### src/rtl/gcd_pkg.sv
// Shared definitions for the GCD requester: controller state encoding and default width.
package gcd_pkg;

  localparam int unsigned DEFAULT_W = 8;

  typedef enum logic [2:0] {
    StIdle,
    StCheck,
    StIssue,
    StBusy,
    StDeliver
  } state_t;

endpackage

### src/rtl/gcd_req_fifo.sv
// Request FIFO for operand pairs. Pointers carry one extra wrap bit so empty is a plain
// pointer compare; full comes from the registered occupancy count.
module gcd_req_fifo #(
  parameter int unsigned WIDTH = 16,
  parameter int unsigned DEPTH = 4
) (
  input  logic             clk,
  input  logic             reset,
  input  logic             push,
  input  logic [WIDTH-1:0] wdata,
  input  logic             pop,
  output logic [WIDTH-1:0] rdata,
  output logic             full,
  output logic             empty
);

  localparam int unsigned AW = $clog2(DEPTH);
  localparam int unsigned CW = AW + 1;

  logic [WIDTH-1:0] mem [DEPTH];
  logic [AW:0]      wr_ptr_q, rd_ptr_q;
  logic [CW-1:0]    count_q;
  logic             do_push, do_pop;

  assign full    = (count_q == CW'(DEPTH));
  assign empty   = (wr_ptr_q == rd_ptr_q);
  assign do_push = push && !full;
  assign do_pop  = pop && !empty;
  assign rdata   = mem[rd_ptr_q[AW-1:0]];

  // Pointer and occupancy bookkeeping.
  always_ff @(posedge clk or posedge reset) begin
    if (reset) begin
      wr_ptr_q <= '0;
      rd_ptr_q <= '0;
      count_q  <= '0;
    end else begin
      if (do_push) wr_ptr_q <= wr_ptr_q + 1'b1;
      if (do_pop)  rd_ptr_q <= rd_ptr_q + 1'b1;
      case ({do_push, do_pop})
        2'b10:   count_q <= count_q + 1'b1;
        2'b01:   count_q <= count_q - 1'b1;
        default: count_q <= count_q;
      endcase
    end
  end

  // Storage array; contents need no reset since the pointers gate every read.
  always_ff @(posedge clk) begin
    if (do_push) mem[wr_ptr_q[AW-1:0]] <= wdata;
  end

endmodule

### src/rtl/gcd_requester.sv
// Host-side initiator for the GCD unit go/done handshake. Buffers operand pairs, runs one
// job at a time on the GCD unit and returns results in order on a valid/ready stream.
// Optional BUSY watchdog with GCD unit reset: define GCD_REQ_TIMEOUT_EN.
module gcd_requester
  import gcd_pkg::*;
#(
  parameter int unsigned W              = DEFAULT_W,
  parameter int unsigned DEPTH          = 4,
  parameter int unsigned GO_CYCLES      = 2,
  parameter int unsigned TIMEOUT_CYCLES = 1024
) (
  input  logic         clk,
  input  logic         reset,
  input  logic         req_valid,
  output logic         req_ready,
  input  logic [W-1:0] req_a,
  input  logic [W-1:0] req_b,
  output logic         res_valid,
  input  logic         res_ready,
  output logic [W-1:0] res_data,
  output logic         res_err,
  output logic [W-1:0] gcd_x,
  output logic [W-1:0] gcd_y,
  output logic         go_i,
  input  logic         done,
  input  logic [W-1:0] gcd_d,
  output logic         gcd_rst,
  output logic         busy
);

  localparam int unsigned GW = $clog2(GO_CYCLES);

  if (DEPTH < 2 || (DEPTH & (DEPTH - 1)) != 0 || GO_CYCLES < 2 || TIMEOUT_CYCLES == 0)
  begin : g_bad_param
    $error("gcd_requester: illegal parameter combination");
  end

  state_t        state_q, state_d;
  logic          fifo_full, fifo_empty, fifo_pop;
  logic [2*W-1:0] fifo_rdata;
  logic [W-1:0]  gcd_x_q, gcd_y_q;
  logic [W-1:0]  res_data_q, res_data_d;
  logic          res_err_q, res_err_d;
  logic [GW-1:0] go_cnt_q, go_cnt_d;
  logic          done_q, done_rise, timeout;

  gcd_req_fifo #(
    .WIDTH (2 * W),
    .DEPTH (DEPTH)
  ) u_fifo (
    .clk   (clk),
    .reset (reset),
    .push  (req_valid),
    .wdata ({req_a, req_b}),
    .pop   (fifo_pop),
    .rdata (fifo_rdata),
    .full  (fifo_full),
    .empty (fifo_empty)
  );

  // A done level carried over from an earlier job must fall before it counts again.
  assign done_rise = done && !done_q;

`ifdef GCD_REQ_TIMEOUT_EN
  localparam int unsigned TW = $clog2(TIMEOUT_CYCLES + 1);
  logic [TW-1:0] to_cnt_q;

  // Watchdog counts BUSY cycles and restarts from zero on every BUSY entry.
  always_ff @(posedge clk or posedge reset) begin
    if (reset) begin
      to_cnt_q <= '0;
    end else if (state_q != StBusy) begin
      to_cnt_q <= '0;
    end else begin
      to_cnt_q <= to_cnt_q + 1'b1;
    end
  end

  assign timeout = (state_q == StBusy) && (to_cnt_q == TW'(TIMEOUT_CYCLES - 1)) && !done_rise;
  assign gcd_rst = timeout;
`else
  assign timeout = 1'b0;
  assign gcd_rst = 1'b0;
`endif

  // Next-state, FIFO pop and result selection.
  always_comb begin
    state_d    = state_q;
    fifo_pop   = 1'b0;
    go_cnt_d   = go_cnt_q;
    res_data_d = res_data_q;
    res_err_d  = res_err_q;
    unique case (state_q)
      StIdle: begin
        if (!fifo_empty) begin
          fifo_pop = 1'b1;
          state_d  = StCheck;
        end
      end
      StCheck: begin
        go_cnt_d = '0;
        // The GCD unit never terminates on a zero operand, so answer those locally.
        if (gcd_x_q == '0 && gcd_y_q == '0) begin
          res_data_d = '0;
          res_err_d  = 1'b1;
          state_d    = StDeliver;
        end else if (gcd_x_q == '0 || gcd_y_q == '0) begin
          res_data_d = gcd_x_q | gcd_y_q;
          res_err_d  = 1'b0;
          state_d    = StDeliver;
        end else begin
          state_d = StIssue;
        end
      end
      StIssue: begin
        if (go_cnt_q == GW'(GO_CYCLES - 1)) state_d = StBusy;
        else go_cnt_d = go_cnt_q + 1'b1;
      end
      StBusy: begin
        if (done_rise) begin
          res_data_d = gcd_d;
          res_err_d  = 1'b0;
          state_d    = StDeliver;
        end else if (timeout) begin
          res_data_d = '0;
          res_err_d  = 1'b1;
          state_d    = StDeliver;
        end
      end
      StDeliver: begin
        if (res_ready) state_d = StIdle;
      end
      default: state_d = StIdle;
    endcase
  end

  // State, operand and result registers.
  always_ff @(posedge clk or posedge reset) begin
    if (reset) begin
      state_q    <= StIdle;
      gcd_x_q    <= '0;
      gcd_y_q    <= '0;
      res_data_q <= '0;
      res_err_q  <= 1'b0;
      go_cnt_q   <= '0;
      done_q     <= 1'b0;
    end else begin
      state_q    <= state_d;
      res_data_q <= res_data_d;
      res_err_q  <= res_err_d;
      go_cnt_q   <= go_cnt_d;
      done_q     <= done;
      if (fifo_pop) begin
        gcd_x_q <= fifo_rdata[2*W-1:W];
        gcd_y_q <= fifo_rdata[W-1:0];
      end
    end
  end

  assign req_ready = !fifo_full;
  assign res_valid = (state_q == StDeliver);
  assign res_data  = res_data_q;
  assign res_err   = res_err_q;
  assign gcd_x     = gcd_x_q;
  assign gcd_y     = gcd_y_q;
  assign go_i      = (state_q == StIssue);
  assign busy      = (state_q != StIdle);

endmodule

### config.mk
export PLATFORM = asap7
export DESIGN_NAME = gcd_requester
export DESIGN_NICKNAME = d
export VERILOG_FILES = /design/src/rtl/gcd_pkg.sv /design/src/rtl/gcd_req_fifo.sv /design/src/rtl/gcd_requester.sv
export SDC_FILE = /design/constraint.sdc
export NUM_CORES = 1
export LEC_CHECK = 0
export BUFFER_PORTS_ARGS = -buffer_cell BUFx2_ASAP7_75t_R
export CAP_MARGIN = 20
export CORE_MARGIN = 2
export CORE_UTILIZATION = 45
export CORNER = TC
export DETAILED_ROUTE_END_ITERATION = 10
export PLACE_DENSITY = 0.74
export SKIP_LAST_GASP = 1
export SLEW_MARGIN = 40
export SYNTH_ARGS = -nofsm -noshare
export SYNTH_HDL_FRONTEND = slang
export SYNTH_HIERARCHICAL = 1
export SYNTH_MINIMUM_KEEP_SIZE = 0
export SYNTH_SLANG_ARGS = --single-unit
### constraint.sdc
# times in ps, capacitances in fF
create_clock -name clk -period 380 [get_ports clk]
set_input_delay 19 -clock clk [delete_from_list [all_inputs] [get_ports clk]]
set_output_delay 19 -clock clk [all_outputs]
set_load 1 [all_outputs]
==> results.py <==
metrics = {
    "clocking": {
        "post-cts-setup-buffer-count": 0,
        "insertion_delay_ps": 70,
        "clockBufferDepth": 2,
        "cts_resized": 0,
        "cts_hold_buf": 49,
        "h-tree-depth": 3,
        "cts_buffers": 9,
        "cts_root_buf": "BUFx4",
        "cts.clk_slew.worst_paths_ps": 34,
        "cts.sinks": 103,
        "cts_tree": "built",
    },
    "setup_path": {
        "worstSetupPathType": "flop to flop",
        "crit_path_end_kind": "flop",
        "crit_fanout": 9,
        "cp.arrival_ps": 380,
        "rr_worst_depth": 9,
        "cp.required_ps": 431,
        "cp-start-kind": "flop",
    },
    "placed_design": {
        "gp_congestion": 0.546,
        "dp_hpwl_microns": 950,
        "post_dp_cell_area_sq_um": 79.3,
        "io_buffers": 57,
    },
    "detailed_routing": {
        "firstDrtPassIters": 2,
        "viasPerCell": 6.26,
        "avgRoutedWirePerCell_microns": 1.72,
        "routed-wl-m4_microns": 100,
        "drtIter0Drc": 98,
        "drc": 0,
        "wl_m3_microns": 649,
        "wl_m2_microns": 561,
        "ant_nets": 0,
        "wl_microns": 1340,
        "vias": 4857,
        "top_layer_used": "M5",
    },
    "global_route": {
        "overflow": 0,
        "grt_pass1_vias": 4469,
        "grt_max_degree": 67,
        "grt_pass1_wl_microns": 2130,
        "grt_usage_pct": 5.71,
    },
    "final_layout": {
        "fillCellCount": 808,
        "layout.nets": 708,
        "utilization_pct": 54.4,
        "diodes": 0,
        "layout-drive-gt1-share_pct": 32.9,
        "area_growth_pct": 16.9,
        "fin_area_sq_um": 86.2,
    },
    "yosys": {
        "synth_seq_cells": 103,
        "syn_avg_cell_area_sq_um": 0.135,
        "synthesis.area_sq_um": 73.7,
        "yosys_warnings": 33,
        "ys_seq_area_share_pct": 45.4,
        "yosysTopAreaCell": "DFFHQNx1",
        "yosysUniqueCellTypes": 41,
        "async_flop_share_pct": 37.9,
        "synth_top_flop_cell": "DFFHQNx1",
        "netlist_top_cells_area": "DFFHQNx1, DFFASRHQNx1, AO21x1, NOR2x1, INVx1",
        "synth_top_area_share_pct": 25.3,
        "synthCells": 546,
    },
    "timing": {
        "setup_viol": 0,
        "whs_ps": 4.17,
        "slew_headroom_pct": 60.9,
        "fin_crit_ps": 329,
        "tightestPinTransition_ps": 125,
        "rsz0062_at_grt": "false",
        "finalHoldViolCount": 0,
        "timing.final.crit_share_pct": 86.6,
        "setup_tns_ps": 0,
        "slew_violations": 0,
        "fin_skew_ps": 7.14,
        "clock.fmax_mhz": 3040,
    },
    "pwr": {
        "swShare_pct": 36.3,
        "seqPwrFrac_pct": 39.9,
        "internal_power_uw": 1180,
        "leakage_uw": 0.0618,
        "clockPowerShare_pct": 10.8,
        "p_switching_uw": 674,
        "share_comb_of_total_power_pct": 49.3,
        "ir_worst_vdd_v": 0.00511,
        "powerDensity_nw_per_um2": 21500,
    },
    "min_path": {
        "holdCritPathClass": "input port to async pin",
    },
    "die": {
        "row_count": 46,
        "core_region_area_sq_um": 158,
        "ioPinCount": 59,
        "dieArea_sq_um": 282,
        "die_h_microns": 16.8,
        "initial_core_util_pct": 46.6,
        "die_x_microns": 16.8,
    },
    "outcome": {
        "run_status": "complete, no violations",
    },
    "job": {
        "maxCapViolations": 0,
    },
}
[sequential cells by signal, summed over array words and instances, names as in the netlist]
| register | flops |
|---|---|
| res_err | 1 |
| state_q | 3 |
| done_q | 1 |
| res_data | 8 |
| gcd_y | 8 |
| u_fifo/wr_ptr_q | 3 |
| u_fifo/rd_ptr_q | 3 |
| u_fifo/mem | 64 |
| gcd_x | 8 |
| u_fifo/count_q | 3 |
| go_cnt_q | 1 |
[synthesized netlist by cell type (all sizes together), types with 2 or more instances]
cell type	number
TIEHI	2
AND4	13
AO21	101
AO22	3
BUF	31
DFFHQN	64
OA21	18
AO221	7
AND2	6
AOI21	5
XNOR2	9
AOI211	2
OA211	17
OAI21	3
NAND2	25
OR3	20
DFFASRHQN	39
AND3	7
NOR2	85
OR2	10
INV	73
[power groups by stage]
stage / clock [uW] / combinational [uW] / sequential [uW]
after detailed placement: 0 / 894 / 755
after global routing: 213 / 967 / 752
after CTS: 203 / 904 / 742
after global placement: 0 / 880 / 753
final: 201 / 915 / 741
after floorplan: 0 / 806 / 741
[through the flow]
step | setup WS (ps) | total power, uW | instances
after CTS | 52.2 | 1850 | 773
after floorplan | 8.29 | 1550 | 583
final | 51.1 | 1860 | 776
after detailed placement | 58.5 | 1650 | 708
after global placement | 66.6 | 1630 | 708
after global routing | 41.0 | 1930 | 776
[final timing paths]
check | start | to | slack (ps)
max reg2reg | u_fifo/wr_ptr_q[1] | u_fifo/count_q[2] | 51
min | reset | u_fifo/wr_ptr_q[2] | 4
min reg2reg | res_err | res_err | 70
max in group asynchronous | reset | gcd_y[3] | 336
max | u_fifo/wr_ptr_q[1] | u_fifo/count_q[2] | 51
min in group clk | req_a[3] | u_fifo/mem[3][11] | 5
[cells by family after synthesis]
family	count (synthesis)	share of synthesized area, %
compound gates	158	21.7
xor+xnor	10	2.22
simple gates	168	21.3
buf+inv	104	9.18
flops	103	45.4
other cells	3	0.178
[area by class of cell]
type | instances | area (sq um) | share of cell area (%)
tap | 92 | 2.68 | 3.11
multi-input combinational | 336 | 33.4 | 38.7
clock buffer | 11 | 1.53 | 1.78
timing repair buffer | 116 | 9.00 | 10.4
sequential | 103 | 33.4 | 38.8
clock inverter | 5 | 1.11 | 1.29
tie | 40 | 1.75 | 2.03
inverter | 73 | 3.28 | 3.81
[per-layer routing]
layer,global-route usage (%),vias to the layer above
M7,0,-
M6,0,0
M5,1.07,0
M4,2.23,28
M3,11.4,195
M2,12.9,2624
M1,-,2010
[worst max-delay path: stages, from the launching register on]
cell and delay [ps]:
DFFASRHQNx1 86, XNOR2x1 33, AND3x1 31, OR2x2 23, INVx2 7, INVx1 9, AO31x2 40, AND4x1 40
AO21x1 19, AO22x2 21
[cells in the final DEF, fill, tap and decap left out, drive strengths merged, types with 2 or more instances in the layout]
cell	synthesis	final
CKINVDC	0	3
AO21	101	101
OR2	10	10
XNOR2	9	9
NOR2	85	85
INV	73	75
NAND2	25	25
DFFHQN	64	64
DFFASRHQN	39	39
AND3	7	7
OAI21	3	3
TIEHI	2	39
AOI21	5	5
AO22	3	3
AO221	7	7
BUF	31	127
AND2	6	6
OA211	17	17
AND4	13	13
OA21	18	18
AOI211	2	2
OR3	20	20
Note: power is estimated with default switching activity, not from simulation.
